## src/rtl/prog_loader.sv

```systemverilog
// ---------------------------------------------------------------------------
// prog_loader
//
// Boot-time program loader placed in front of the instruction memory. It
// takes a byte stream from the host link and assembles little-endian 32-bit
// words. Each finished word is written to instruction memory with a one-cycle
// load_en strobe. The core is held in reset (cpu_rst=1) until the image is
// complete. The image is complete when WORDS words have been written, or
// earlier if the memory raises load_done.
//
// Ports
//   clk         in   system clock, rising edge
//   rst         in   asynchronous active-high reset
//   start       in   begin a load (honoured in IDLE and DONE only)
//   byte_valid  in   host byte present
//   byte_data   in   host byte
//   byte_ready  out  loader consumes byte_data this cycle if byte_valid=1
//   load_done   in   instruction memory reports the image is complete
//   load_en     out  one-cycle write strobe to instruction memory
//   load_inst   out  assembled word, valid while load_en=1, held afterwards
//   cpu_rst     out  core reset hold, low only in DONE
//   busy        out  high in COLLECT and WRITE
//   done        out  high in DONE
//   error       out  sticky inter-byte timeout flag, cleared by start
//   word_count  out  words written in the current load (saturating)
//
// Every output is a flop. Each one is loaded from the next-state value, so
// no input reaches an output in the same cycle.
// ---------------------------------------------------------------------------
module prog_loader #(
    parameter  int WORDS   = 256,
    parameter  int TIMEOUT = 1024,
    localparam int CW      = $clog2(WORDS + 1),
    localparam int TW      = $clog2(TIMEOUT + 1)
) (
    input  logic          clk,
    input  logic          rst,
    input  logic          start,
    input  logic          byte_valid,
    input  logic [7:0]    byte_data,
    output logic          byte_ready,
    input  logic          load_done,
    output logic          load_en,
    output logic [31:0]   load_inst,
    output logic          cpu_rst,
    output logic          busy,
    output logic          done,
    output logic          error,
    output logic [CW-1:0] word_count
);

    typedef enum logic [1:0] {
        IDLE,
        COLLECT,
        WRITE,
        DONE
    } state_t;

    state_t          state_q, state_d;
    logic [1:0]      idx_q;      // next byte lane of the word being assembled
    logic [23:0]     asm_q;      // bytes 0..2; byte 3 goes straight to load_inst
    logic [TW-1:0]   to_cnt_q;   // idle cycles since the last accepted byte

    logic            accept;
    logic            start_clear;
    logic            timeout_hit;
    logic [CW-1:0]   count_inc;

    // NOTE: every signal written here gets a default value first. Without
    // that, a path through the case that skips an assignment would infer
    // a latch.
    always_comb begin
        state_d     = state_q;
        accept      = byte_ready && byte_valid;
        start_clear = start && (state_q == IDLE || state_q == DONE);
        // load_done takes priority over the timeout abort.
        timeout_hit = (state_q == COLLECT) && (idx_q != 2'd0) && !accept &&
                      !load_done && (to_cnt_q == TW'(TIMEOUT - 1));
        count_inc   = (word_count < CW'(WORDS)) ? word_count + CW'(1) : word_count;

        case (state_q)
            IDLE: begin
                if (start) state_d = COLLECT;
            end
            COLLECT: begin
                if (load_done)                        state_d = DONE;
                else if (timeout_hit)                 state_d = IDLE;
                else if (accept && idx_q == 2'd3)     state_d = WRITE;
            end
            WRITE: begin
                if (load_done || count_inc == CW'(WORDS)) state_d = DONE;
                else                                      state_d = COLLECT;
            end
            DONE: begin
                if (start) state_d = COLLECT;
            end
            default: state_d = IDLE;
        endcase
    end

    // NOTE: sequential state uses non-blocking assignments only. All flops
    // then sample the values from before the edge, whatever the order of
    // the statements.
    always_ff @(posedge clk or posedge rst) begin
        if (rst) begin
            state_q    <= IDLE;
            idx_q      <= 2'd0;
            asm_q      <= '0;
            to_cnt_q   <= '0;
            byte_ready <= 1'b0;
            load_en    <= 1'b0;
            load_inst  <= '0;
            cpu_rst    <= 1'b1;
            busy       <= 1'b0;
            done       <= 1'b0;
            error      <= 1'b0;
            word_count <= '0;
        end else begin
            state_q    <= state_d;

            // Outputs decoded from the next state, so they line up with state_q.
            byte_ready <= (state_d == COLLECT);
            load_en    <= (state_d == WRITE);
            busy       <= (state_d == COLLECT) || (state_d == WRITE);
            done       <= (state_d == DONE);
            cpu_rst    <= (state_d != DONE);

            case (state_q)
                IDLE, DONE: begin
                    if (start_clear) begin
                        word_count <= '0;
                        idx_q      <= 2'd0;
                        to_cnt_q   <= '0;
                        error      <= 1'b0;
                    end
                end
                COLLECT: begin
                    if (load_done || timeout_hit) begin
                        // Discard any partial word.
                        idx_q    <= 2'd0;
                        to_cnt_q <= '0;
                        if (timeout_hit) error <= 1'b1;
                    end else if (accept) begin
                        to_cnt_q <= '0;
                        idx_q    <= idx_q + 2'd1;
                        case (idx_q)
                            2'd0:    asm_q[7:0]   <= byte_data;
                            2'd1:    asm_q[15:8]  <= byte_data;
                            2'd2:    asm_q[23:16] <= byte_data;
                            default: load_inst    <= {byte_data, asm_q};
                        endcase
                    end else if (idx_q != 2'd0) begin
                        to_cnt_q <= to_cnt_q + TW'(1);
                    end
                end
                WRITE: begin
                    word_count <= count_inc;
                end
                default: ;
            endcase
        end
    end

endmodule

```

## config.mk

```make
export PLATFORM = ihp-sg13g2
export DESIGN_NAME = prog_loader
export DESIGN_NICKNAME = d
export VERILOG_FILES = /design/src/rtl/prog_loader.sv
export SDC_FILE = /design/constraint.sdc
export NUM_CORES = 1
export LEC_CHECK = 0
export CAP_MARGIN = 20
export CORE_UTILIZATION = 65
export CTS_BUF_LIST = sg13g2_buf_16
export CTS_CLUSTER_DIAMETER = 80
export CTS_CLUSTER_SIZE = 4
export DETAILED_ROUTE_END_ITERATION = 10
export DONT_BUFFER_PORTS = 1
export PLACE_DENSITY = 0.87
export SLEW_MARGIN = 10
export SYNTH_ARGS = -nofsm -noshare
export SYNTH_HDL_FRONTEND = slang
export SYNTH_SLANG_ARGS = --single-unit
```

## constraint.sdc

```tcl
create_clock -name clk -period 4.5 [get_ports clk]
set_input_delay 0.45 -clock clk [delete_from_list [all_inputs] [get_ports clk]]
set_output_delay 0.45 -clock clk [all_outputs]
set_load 0.1 [all_outputs]
```

# Yosys cells after proc, flatten, opt, wreduce, memory -nomap -nowiden

Cells that the tools add are included.

Add/subtract/negate cells: 3
Order comparisons: 1
Eq/ne operators: 17
Muxes and demuxes: 22
Bitwise logic cells: 2
Reductions and logical operators: 28

Operators by type and width:

| kind                                                  | count |
|---|---|
| 2-to-1 mux 11 bit                                     | 4 |
| one-hot mux 11 bit (2 select lines)                   | 1 |
| AND reduction 4 bit                                   | 5 |
| 2-to-1 mux 9 bit                                      | 2 |
| one-hot mux 9 bit (2 select lines)                    | 1 |
| 2-to-1 mux 2 bit                                      | 8 |
| == test 2 bit, second input constant                  | 6 |
| adder 11 x 1 -> 11 bit, second input constant         | 1 |
| == test 11 x 10 -> 1 bit, second input constant       | 1 |
| adder 9 x 1 -> 9 bit, second input constant           | 1 |
| == test 9 bit, second input constant                  | 1 |
| less-than comparator 9 bit, second input constant     | 1 |
| logical AND 1 bit                                     | 7 |
| == test 2 x 1 -> 1 bit, second input constant         | 3 |
| one-hot mux 2 bit (3 select lines)                    | 1 |
| AND reduction 3 bit                                   | 2 |
| nonzero test 2 bit                                    | 3 |
| zero test 2 bit                                       | 2 |
| logical OR 1 bit                                      | 4 |
| inequality test 2 x 1 -> 1 bit, second input constant | 2 |
| inequality test 2 bit, second input constant          | 2 |
| inequality test 4 x 2 -> 1 bit, second input constant | 1 |
| one-hot mux 2 bit (2 select lines)                    | 1 |
| 2-to-1 mux 1 bit                                      | 3 |
| other kinds (8)                                       | 10 |

Flip-flop bits (word level): 86
Output and inout bits: 47
Logic and storage cells: 87

# Depth between registers and ports, before layout

Gate-level depths: netlist of run 1.

Word-level depth: 10
Depth in mapped cells: 7

# Worst setup path before layout of run 1

No wires, ideal clock.

Kind: register to register
Start: reg byte_ready
End: reg asm_q[16]
Arrival: 1.291 ns
Data required time: 4.378 ns
Setup slack: 3.088 ns
Stages on the path, launching flop included: 7
Path buffers: 1
Period minus slack after synthesis: 1.412 ns
Path through: dfrbpq_1 nand2_1 nor3_2 nor2b_2 and2_2 buf_8 mux2_1

Longest elaborated chain between the ends: 8

Ends and longest elaborated chain:

| element                         | line | source |
|---|---|---|
| start, declared                 | 41   | `output logic byte_ready,` |
| start signal, assigned          | 122  | `byte_ready <= (state_d == COLLECT);` |
| logical AND 1 bit *             | 74   | `accept = byte_ready && byte_valid;` |
| zero test 1 bit                 | 77   | `timeout_hit = (state_q == COLLECT) && (idx_q != 2'd0) && !accept &&` |
| logical AND 1 bit (2 in series) | 77   |  |
| logical AND 1 bit               | 78   | `!load_done && (to_cnt_q == TW'(TIMEOUT - 1));` |
| logical OR 1 bit                | 138  | `if (load_done \|\| timeout_hit) begin` |
| NOT 1 bit (no line)             | -    |  |
| AND reduction 4 bit (no line) * | -    |  |
| end signal, assigned            | 149  | `2'd2: asm_q[23:16] <= byte_data;` |
| end, declared                   | 61   | `logic [23:0] asm_q;` |

Every way passes the cells marked *; elsewhere a longest branch is shown, timed or not.
A chain may end at the register's enable or synchronous reset.

# Worst setup path in the final report of run 1

Start: reg byte_ready
End: reg load_inst[31]

Longest elaborated chain between the ends: 8

Ends and longest elaborated chain:

| element                         | line | source |
|---|---|---|
| logical AND 1 bit *             | 74   |  |
| zero test 1 bit                 | 77   |  |
| logical AND 1 bit (2 in series) | 77   |  |
| logical AND 1 bit               | 78   |  |
| logical OR 1 bit                | 138  |  |
| NOT 1 bit (no line)             | -    |  |
| AND reduction 4 bit (no line) * | -    |  |
| end signal, assigned            | 150  | `default: load_inst <= {byte_data, asm_q};` |
| end, declared                   | 44   | `output logic [31:0] load_inst,` |

Marked as above.

==> impl_metrics.py, run 1 <==
metrics = {
    "outcome": {
        "run_status": "complete, but fails checks",
        "failed_checks": "max-fanout violations",
    },
    "logic_synthesis": {
        "ys.warnings.count": 1,
        "top_area_cell_type_share_of_the_netlist_area_pct": 62.4,
        "synth_most_common_cell": "sg13g2_dfrbpq_1",
        "synth_ff_type": "sg13g2_dfrbpq_1",
        "syn-instance-count": 295,
        "ys_top_cells_by_count": "sg13g2_dfrbpq_1, sg13g2_mux2_1, sg13g2_nor2_1",
        "flip_flop_and_latch_count_after_synthesis": 86,
        "postSynthNetCount": 308,
        "synth-seq-area-share_pct": 62.4,
        "synthesis.area_per_instance_sq_um": 22.9,
        "synth_top_cells_by_area": "sg13g2_dfrbpq_1, sg13g2_mux2_1, sg13g2_xor2_1",
        "netlist_area_sq_um": 6760,
        "synth.distinct_cells": 33,
        "synthDominantAreaCellType": "sg13g2_dfrbpq_1",
    },
    "placed_design": {
        "place_ws_ns": 2.68,
        "dpl.cell_count": 305,
        "place.detailed.hpwl_mm": 7.34,
        "gp_routability_congestion": 0.492,
        "quantity_of_i_o_buffers_inserted_on_ports": 0,
    },
    "routing": {
        "vias": 2265,
        "routed_via_density": 6.82,
        "firstDrtPassIters": 4,
        "drt-wirelength-per-cell_um": 30.9,
        "number_of_antenna_violating_nets_in_the_routed_design": 0,
        "detail_route.iter0.violations": 181,
        "totalWireLength_mm": 10.3,
        "remaining_drc_errors": 0,
    },
    "die": {
        "die_h_um": 137,
        "initial_core_util_pct": 67.9,
        "pin_count": 60,
        "taps": 0,
        "std_cell_rows": 26,
        "placeableCoreArea_sq_um": 9950,
        "die_area_sq_um": 18800,
        "die_w_um": 137,
    },
    "final_layout": {
        "multi_input_comb_area_sq_um": 2330,
        "register_area_sq_um": 4210,
        "stdcell_count": 332,
        "fill_cell_count": 359,
        "drive_above_1_share_pct": 7.83,
        "antenna-diode-count": 0,
        "area.growth.synth_to_final_pct": 12.2,
        "finalNetCount": 337,
    },
    "pwr": {
        "power_leakage_nw": 211,
        "power_per_cell_area_nw_per_um2": 300,
        "peakVddDrop_mv": 4.75,
    },
    "timing": {
        "fanout_violations": 1,
        "max_freq_ghz": 0.545,
        "timing.clock.skew_ns": 0.00594,
        "number_of_max_slew_violations_in_the_final_report": 0,
        "setup_violations": 0,
        "tightestPinTransition_ns": 0.530,
        "grt_setup_unrepaired": "no",
        "max-slew-margin-rel_pct": 78.9,
        "min_period_over_period_pct": 40.8,
        "timing.setup.tns_ns": 0,
        "final_period_minus_worst_setup_slack_ns": 1.84,
        "layout_setup_ws_ns": 2.66,
        "final_hold_viol_count": 0,
    },
    "setup_path": {
        "crit_path_max_fanout": 8,
        "arrival_time_of_the_worst_setup_path_ns": 1.92,
        "crit_path_end_kind": "flip-flop",
        "cp.required_ns": 4.58,
        "setup.worst_path.start_class": "flip-flop",
        "worstSetupPathType": "flip-flop to flip-flop",
    },
    "grt": {
        "pin_count_of_the_biggest_net_entering_global_routing": 17,
        "initial_antenna_violation_count": 0,
        "grt_pass1_vias": 2327,
        "grt_pass1_wl_mm": 16.5,
        "grt_overflow_total": 0,
        "gr-usage-all-layers_pct": 7.83,
    },
    "clocking": {
        "clk_transition_reported_paths_ns": 0.02,
        "clock_tree_from_tritoncts": "done",
        "cts_root_buf": "sg13g2_buf_16",
        "clk-insertion-delay-late_ns": 0.21,
        "post_cts_resized": 0,
        "htree_num_levels": 4,
        "hold_bufs_at_cts": 0,
        "cts_setup_buffers": 0,
        "clk_path_buf_depth": 2,
        "cts-buffers-inserted": 17,
        "cts.sink_count": 86,
    },
    "job": {
        "cap_violations": 0,
    },
    "min_path": {
        "timing.hold.worst.class": "flip-flop to flip-flop",
    },
}
## layer usage
| layer | track usage, % | routed length [um] | vias to the layer above |
|---|---|---|---|
| Metal5 | 0 | 0 | - |
| Metal4 | 0.147 | 181 | 0 |
| Metal3 | 12.1 | 4450 | 34 |
| Metal2 | 20.1 | 5620 | 1055 |
| Metal1 | - | - | 1176 |
## state kept, by name, indices dropped and copies added, names as in the netlist
register	count
byte_ready	1
to_cnt_q	11
error	1
busy	1
done	1
word_count	9
load_inst	32
cpu_rst	1
load_en	1
asm_q	24
idx_q	2
state_q	2
## through the flow
stage	cell area (sq um)	power (mW)	hold slack, ns	utilization (%)
3_3_place_gp	6760	1.49	0.304	67.9
6_report	7580	2.27	0.310	76.2
2_1_floorplan	6760	1.46	0.299	-
3_5_place_dp	6760	1.50	0.307	67.9
5_1_grt	7580	2.34	0.309	76.2
4_1_cts	7580	2.28	0.310	76.2
## final cells by class
type	count	share of cell area [%]
Inverter	9	0.646
Clock inverter	10	0.718
Clock buffer	17	10.2
Multi-Input combinational cell	188	30.8
Sequential cell	86	55.6
Timing Repair Buffer	22	2.11
## worst max-delay path: stages, from the launching register on
cell and delay, ns:
sg13g2_dfrbpq_1 0.47, sg13g2_nand4_1 0.28, sg13g2_or3_1 0.32, sg13g2_buf_1 0.23
sg13g2_buf_1 0.23, sg13g2_mux2_1 0.18
## cell usage in the layout (no fill, tap or decap)
cell / instances
sg13g2_and2_1: 5
sg13g2_nor3_1: 4
sg13g2_a21o_1: 5
sg13g2_nor2b_2: 1
sg13g2_and4_1: 2
sg13g2_nand4_1: 12
sg13g2_buf_1: 22
sg13g2_nor2_2: 2
sg13g2_buf_16: 17
sg13g2_and2_2: 1
sg13g2_nand2b_1: 7
sg13g2_and3_1: 2
sg13g2_nand2_1: 10
sg13g2_dfrbpq_1: 86
sg13g2_or2_1: 2
sg13g2_o21ai_1: 14
sg13g2_mux2_1: 56
sg13g2_nor3_2: 2
sg13g2_nor2_1: 21
sg13g2_nand3_1: 9
sg13g2_nor4_1: 3
sg13g2_nand2_2: 2
sg13g2_nor2b_1: 5
sg13g2_inv_1: 19
sg13g2_a22oi_1: 3
sg13g2_nor4_2: 1
sg13g2_xor2_1: 11
sg13g2_a21oi_1: 6
sg13g2_nand3b_1: 1
sg13g2_or3_1: 1
## report_power, final
| part | switching (mW) | internal (mW) | total [mW] |
|---|---|---|---|
| clock | 0.232 | 0.551 | 0.783 |
| combinational | 0.0639 | 0.0739 | 0.138 |
| sequential | 0.145 | 1.21 | 1.35 |
## worst paths after layout
check | from | endpoint | slack, ns | cells past startpoint
worst max-delay path | byte_ready | load_inst[31] | 2.66 | 5
worst min-delay path | asm_q[16] | load_inst[16] | 0.31 | 1
worst max register to register | byte_ready | load_inst[31] | 2.66 | 5
worst min register to register | asm_q[16] | load_inst[16] | 0.31 | 1
max in group asynchronous | rst | asm_q[10] | 3.23 | 4
min in group asynchronous | rst | asm_q[13] | 0.48 | 1
## cell families (layout without fill, tap and decap cells)
family,after synthesis,after routing,synth area share (%)
and+or+nand+nor,93,93,13.0
buffers and inverters,21,58,3.11
muxes,56,56,15.0
DFF,86,86,62.4
xor gates and xnor gates,11,11,2.36
AOI/OAI and AO/OA,28,28,4.11
Note: power is estimated with default switching activity, not from simulation.
==> run 2, diff against run 1 <==
--- a/config.mk
+++ b/config.mk
@@ -6,13 +6,13 @@
 export NUM_CORES = 1
 export LEC_CHECK = 0
 export CAP_MARGIN = 20
-export CORE_UTILIZATION = 65
+export CORE_UTILIZATION = 55
 export CTS_BUF_LIST = sg13g2_buf_16
 export CTS_CLUSTER_DIAMETER = 80
 export CTS_CLUSTER_SIZE = 4
 export DETAILED_ROUTE_END_ITERATION = 10
 export DONT_BUFFER_PORTS = 1
-export PLACE_DENSITY = 0.87
+export PLACE_DENSITY = 0.78
 export SLEW_MARGIN = 10
 export SYNTH_ARGS = -nofsm -noshare
 export SYNTH_HDL_FRONTEND = slang
==> constraint.sdc (replaced) <==
create_clock -name clk -period 1.5 [get_ports clk]
set_input_delay 0.15 -clock clk [delete_from_list [all_inputs] [get_ports clk]]
set_output_delay 0.15 -clock clk [all_outputs]
set_load 0.1 [all_outputs]
==> run 2 against run 1 <==
The flow still finishes with violations (max-fanout violations). Hold slack got worse by 0.25 ns. Power increased to 3.0 times the previous value. Core utilization shrank 8.1 points. Critical endpoint is now to_cnt_q[4]. Sequential share of layout area down 2.6 points. Final cell count is 15% higher.
==> impl_metrics.py, run 2 (synthesis gave the netlist of run 1 again) <==
metrics = {
    "routing": {
        "firstDrtPassIters": 4,
        "number_of_antenna_violating_nets_in_the_routed_design": 0,
        "metal4RoutedLength_um": 229,
        "detail_route.wirelength.metal2_mm": 5.76,
        "totalWireLength_mm": 10.6,
        "metal3WireLength_mm": 4.62,
        "vias": 2351,
        "routed_via_density": 6.15,
        "detail_route.iter0.violations": 122,
        "drt-wirelength-per-cell_um": 27.8,
        "remaining_drc_errors": 0,
    },
    "final_layout": {
        "drive_above_1_share_pct": 7.59,
        "fill_cell_count": 500,
        "largestRegisters": "load_inst x32, asm_q x24, to_cnt_q x11",
        "area.growth.synth_to_final_pct": 17.6,
        "register_area_sq_um": 4210,
        "largest_register_ff_count": 32,
        "antenna-diode-count": 0,
        "finalNetCount": 387,
        "layout_common_cells": "sg13g2_dfrbpq_1, sg13g2_buf_1, sg13g2_mux2_1, sg13g2_nor2_1, sg13g2_inv_1",
        "mostFrequentLayoutCell": "sg13g2_dfrbpq_1",
        "multi_input_comb_area_sq_um": 2330,
        "largest_register": "load_inst",
    },
    "clocking": {
        "clock_tree_from_tritoncts": "done",
        "cts_root_buf": "sg13g2_buf_16",
        "post_cts_resized": 0,
        "clk_path_buf_depth": 2,
        "cts.sink_count": 86,
        "htree_num_levels": 4,
        "cts_setup_buffers": 0,
        "cts-buffers-inserted": 17,
        "clk-insertion-delay-late_ns": 0.21,
        "hold_bufs_at_cts": 0,
        "clk_transition_reported_paths_ns": 0.02,
    },
    "timing": {
        "final_hold_viol_count": 0,
        "timing.clock.skew_ns": 0.0101,
        "max-slew-margin-rel_pct": 79.9,
        "layout_setup_ws_ns": 0.202,
        "final_period_minus_worst_setup_slack_ns": 1.30,
        "tightestPinTransition_ns": 0.503,
        "fanout_violations": 1,
        "timing.setup.tns_ns": 0,
        "number_of_max_slew_violations_in_the_final_report": 0,
        "min_period_over_period_pct": 86.5,
        "setup_violations": 0,
        "grt_setup_unrepaired": "no",
        "max_freq_ghz": 0.770,
    },
    "outcome": {
        "failed_checks": "max-fanout violations",
        "run_status": "complete, but fails checks",
    },
    "setup_path": {
        "timing.critical_path.cells": "nor2_1 -> nand4_1 -> buf_1 -> nand3_1 -> xor2_1 -> nor2_1",
        "crit_path_end_kind": "flip-flop",
        "crit_buf_inv": 1,
        "worstSetupPathType": "flip-flop to flip-flop",
        "crit_path_max_fanout": 7,
        "crit_slowest_cell": "sg13g2_nand4_1",
        "critical-path-top-cell-by-count": "sg13g2_nor2_1",
        "crit_path_largest_cell_delay_ns": 0.37,
        "setup.worst_path.start_class": "flip-flop",
        "critical_path.top_delay_family": "simple AND/OR/NAND/NOR gates",
        "arrival_time_of_the_worst_setup_path_ns": 1.39,
        "cp.required_ns": 1.59,
    },
    "placed_design": {
        "place_ws_ns": 0.226,
        "gp_routability_congestion": 0.475,
        "quantity_of_i_o_buffers_inserted_on_ports": 0,
        "place.detailed.hpwl_mm": 7.83,
    },
    "pwr": {
        "power_per_cell_area_nw_per_um2": 863,
        "power_leakage_nw": 296,
        "peakVddDrop_mv": 24.2,
    },
    "die": {
        "placeableCoreArea_sq_um": 11700,
        "pin_count": 60,
        "die_area_sq_um": 21300,
        "taps": 0,
        "die_w_um": 146,
        "std_cell_rows": 28,
        "die_h_um": 146,
        "initial_core_util_pct": 57.8,
    },
    "grt": {
        "gr-usage-all-layers_pct": 7.14,
        "pin_count_of_the_biggest_net_entering_global_routing": 17,
        "grt_overflow_total": 0,
        "initial_antenna_violation_count": 0,
        "grt_pass1_vias": 2522,
        "grt_pass1_wl_mm": 16.9,
    },
    "job": {
        "cap_violations": 0,
    },
    "min_path": {
        "timing.hold.worst.class": "input pin to flip-flop",
    },
}
[run 2: cell count changes in the layout (fill, tap and decap cells not counted), sizes merged]
cell / change
buf: +50
[run 2: per-stage QoR]
stage	total power, mW	cell area [sq um]	utilization [%]	cells	hold WS [ns]
finish	6.86	7950	68.0	382	0.0633
global route	7.05	7950	68.0	382	0.0317
CTS	6.89	7950	68.0	382	0.0503
detailed placement	4.52	7120	61.0	355	0.282
global placement	4.49	7120	61.0	355	0.282
floorplan	4.38	6760	-	295	0.279
[run 2: layer usage]
| layer | part of all wire, % | global-route usage [%] | vias to the layer above |
|---|---|---|---|
| Metal5 | 0 | 0 | - |
| Metal1 | - | - | 1276 |
| Metal4 | 2.2 | 0 | 0 |
| Metal2 | 54 | 18.5 | 1045 |
| Metal3 | 44 | 10.9 | 30 |
[run 2: cell type report]
cell class                 count  area share [%]
clock buffer                  17            9.70
clock inverter                10           0.685
inverter                       9           0.639
multi-input combinational    188            29.4
sequential                    86            53.0
timing repair buffer          72            6.62
[run 2: final timing paths]
check | from | end | slack [ns] | depth (start not counted)
max in group asynchronous | rst | load_inst[21] | 0.86 | 3
min | byte_data[1] | asm_q[1] | 0.06 | 1
min in group asynchronous | rst | to_cnt_q[0] | 0.30 | 2
max | idx_q[0] | to_cnt_q[4] | 0.20 | 6
max reg2reg | idx_q[0] | to_cnt_q[4] | 0.20 | 6
min reg2reg | asm_q[2] | load_inst[2] | 0.31 | 1
[run 2: where the power goes]
group	switching (mW)	internal, mW
sequential	0.186	3.62
combinational	0.444	0.245
clock	0.706	1.65
==> run 3, diff against run 2 <==
--- a/config.mk
+++ b/config.mk
@@ -6,13 +6,14 @@
 export NUM_CORES = 1
 export LEC_CHECK = 0
 export CAP_MARGIN = 20
-export CORE_UTILIZATION = 55
+export CORE_UTILIZATION = 41
 export CTS_BUF_LIST = sg13g2_buf_16
 export CTS_CLUSTER_DIAMETER = 80
 export CTS_CLUSTER_SIZE = 4
 export DETAILED_ROUTE_END_ITERATION = 10
 export DONT_BUFFER_PORTS = 1
-export PLACE_DENSITY = 0.78
+export PLACE_DENSITY = 0.59
+export RECOVER_POWER = 100
 export SLEW_MARGIN = 10
 export SYNTH_ARGS = -nofsm -noshare
 export SYNTH_HDL_FRONTEND = slang
==> constraint.sdc (replaced) <==
create_clock -name clk -period 1.4 [get_ports clk]
set_input_delay 0.14 -clock clk [delete_from_list [all_inputs] [get_ports clk]]
set_output_delay 0.14 -clock clk [all_outputs]
set_load 0.1 [all_outputs]
==> run 3 against run 2 <==
The flow still finishes with violations (max-fanout violations). Wire length fell by 2.0%. Critical path type unchanged. Critical path depth decreased by 1. Clock skew up 0.0029 ns. Critical endpoint is now busy. Worst setup slack worse by 0.054 ns. Die area grew 25%. Hold slack worse by 0.012 ns. Via count down 1.6%. Non-clock buffer count grew 2.
==> impl_metrics.py, run 3 (synthesis gave the netlist of run 1 again) <==
metrics = {
    "outcome": {
        "run_status": "complete, but fails checks",
        "failed_checks": "max-fanout violations",
    },
    "setup_path": {
        "cp.required_ns": 1.49,
        "crit_path_end_kind": "flip-flop",
        "setup.worst_path.end": "busy",
        "crit_path_max_fanout": 5,
        "worst-r2r-cell-count": 5,
        "critical_path.reg2reg.endpoint": "busy",
        "arrival_time_of_the_worst_setup_path_ns": 1.34,
        "setup.worst_path.start_class": "flip-flop",
        "r2r_setup_slack_ns": 0.15,
        "timing.critical_path.from": "word_count[8]",
        "worstSetupPathType": "flip-flop to flip-flop",
        "r2r-start": "word_count[8]",
    },
    "final_layout": {
        "mostFrequentLayoutCell": "sg13g2_dfrbpq_1",
        "largest_register_ff_count": 32,
        "antenna-diode-count": 0,
        "area.growth.synth_to_final_pct": 17.3,
        "drive_above_1_share_pct": 5.21,
        "multi_input_comb_area_sq_um": 2300,
        "finalNetCount": 389,
        "register_area_sq_um": 4210,
        "stdcell_area_sq_um": 7930,
        "fill_cell_count": 888,
        "layout_common_cells": "sg13g2_dfrbpq_1, sg13g2_buf_1, sg13g2_mux2_1, sg13g2_nor2_1, sg13g2_inv_1",
        "largestRegisters": "load_inst x32, asm_q x24, to_cnt_q x11",
        "largest_register": "load_inst",
    },
    "timing": {
        "final_hold_viol_count": 0,
        "setup_violations": 0,
        "max_freq_ghz": 0.799,
        "fanout_violations": 1,
        "tightestPinTransition_ns": 0.487,
        "final_period_minus_worst_setup_slack_ns": 1.25,
        "number_of_max_slew_violations_in_the_final_report": 0,
        "timing.clock.skew_ns": 0.0129,
        "timing.setup.tns_ns": 0,
        "max-slew-margin-rel_pct": 80.6,
        "grt_setup_unrepaired": "no",
        "min_period_over_period_pct": 89.4,
    },
    "routing": {
        "number_of_antenna_violating_nets_in_the_routed_design": 0,
        "detail_route.iter0.violations": 93,
        "vias": 2313,
        "drt-wirelength-per-cell_um": 27.1,
        "totalWireLength_mm": 10.4,
        "remaining_drc_errors": 0,
        "routed_via_density": 6.02,
        "metal4RoutedLength_um": 26,
        "detail_route.wirelength.metal2_mm": 5.46,
        "firstDrtPassIters": 4,
        "metal3WireLength_mm": 4.92,
    },
    "clocking": {
        "cts.sink_count": 86,
        "cts_setup_buffers": 0,
        "cts_root_buf": "sg13g2_buf_16",
        "clock_tree_from_tritoncts": "done",
        "post_cts_resized": 0,
        "clk_path_buf_depth": 2,
        "cts-buffers-inserted": 17,
        "clk_transition_reported_paths_ns": 0.02,
        "htree_num_levels": 4,
        "clk-insertion-delay-late_ns": 0.22,
        "hold_bufs_at_cts": 0,
    },
    "placed_design": {
        "gp_routability_congestion": 0.469,
        "place.detailed.hpwl_mm": 7.95,
        "quantity_of_i_o_buffers_inserted_on_ports": 0,
        "placed_cell_area_sq_um": 7150,
    },
    "die": {
        "die_w_um": 163,
        "die_area_sq_um": 26700,
        "pin_count": 60,
        "initial_core_util_pct": 42.4,
        "taps": 0,
        "placeableCoreArea_sq_um": 15900,
        "std_cell_rows": 33,
        "die_h_um": 163,
    },
    "pwr": {
        "seqPwrFrac_pct": 55.5,
        "power.internal_mw": 5.92,
        "power_per_cell_area_nw_per_um2": 926,
        "p_switching_mw": 1.42,
        "power.share.combinational_pct": 9.9,
        "peakVddDrop_mv": 13.4,
        "power.clock.fraction_pct": 34.6,
        "switching_share_pct": 19.3,
        "design_power_total_mw": 7.34,
        "power_leakage_nw": 549,
    },
    "grt": {
        "grt_pass1_vias": 2560,
        "initial_antenna_violation_count": 0,
        "pin_count_of_the_biggest_net_entering_global_routing": 17,
        "grt_pass1_wl_mm": 16.8,
        "gr-usage-all-layers_pct": 5.62,
        "grt_overflow_total": 0,
    },
    "job": {
        "cap_violations": 0,
    },
    "min_path": {
        "timing.hold.worst.class": "input pin to flip-flop",
    },
}
==> run 3: cell count changes in the layout (fill, tap and decap cells not counted), sizes merged <==
| cell | delta |
|---|---|
| buf | +2 |
==> run 3: layout make-up <==
class	count	area share, %
inverters	9	0.618
flip-flops and latches	86	53.1
clock inverters	10	0.687
clock buffers	17	9.73
repair buffers	74	6.78
multi-input cells	188	29.0
==> run 3: power by group through the flow <==
| stage | Combinational, mW | Sequential (mW) | Clock [mW] |
|---|---|---|---|
| floorplan | 0.389 | 4.31 | 0 |
| global placement | 0.729 | 4.10 | 0 |
| detailed placement | 0.739 | 4.11 | 0 |
| CTS | 0.741 | 4.08 | 2.57 |
| global route | 0.785 | 4.11 | 2.67 |
| finish | 0.729 | 4.07 | 2.54 |
==> run 3: metrics by stage <==
stage                     instances  hold slack (ns)  util (%)  setup slack, ns
after floorplan                 295            0.269         -          0.00411
after global placement          357            0.272      44.9            0.203
after detailed placement        357            0.272      44.9            0.221
after CTS                       384           0.0380      50.0            0.203
after global routing            384           0.0126      49.8           0.0320
final                           384           0.0514      49.8            0.149
==> run 3: worst max-delay path, cell delays in order (launching register included) <==
cell and delay [ns]:
sg13g2_dfrbpq_1 0.21, sg13g2_nand3b_1 0.16, sg13g2_nor3_1 0.30, sg13g2_nand4_1 0.20, sg13g2_nand3_1 0.13, sg13g2_xor2_1 0.11
==> run 3: worst min-delay path by stage <==
stage,startpoint,end,slack [ns],cells past startpoint
2_1_floorplan,byte_data[0],asm_q[16],0.27,1
3_3_place_gp,byte_data[2],asm_q[10],0.27,1
3_5_place_dp,byte_data[3],asm_q[11],0.27,1
4_1_cts,byte_data[4],load_inst[28],0.04,1
5_1_grt,byte_data[0],load_inst[24],0.01,1
6_report,byte_data[2],asm_q[18],0.05,1
==> run 3: routing by layer <==
layer / track usage, % / vias up / part of all wire, %
Metal5: 0 / - / 0
Metal4: 0 / 0 / 0.25
Metal3: 9.33 / 10 / 47
Metal2: 13.6 / 1028 / 52
Metal1: - / 1275 / -
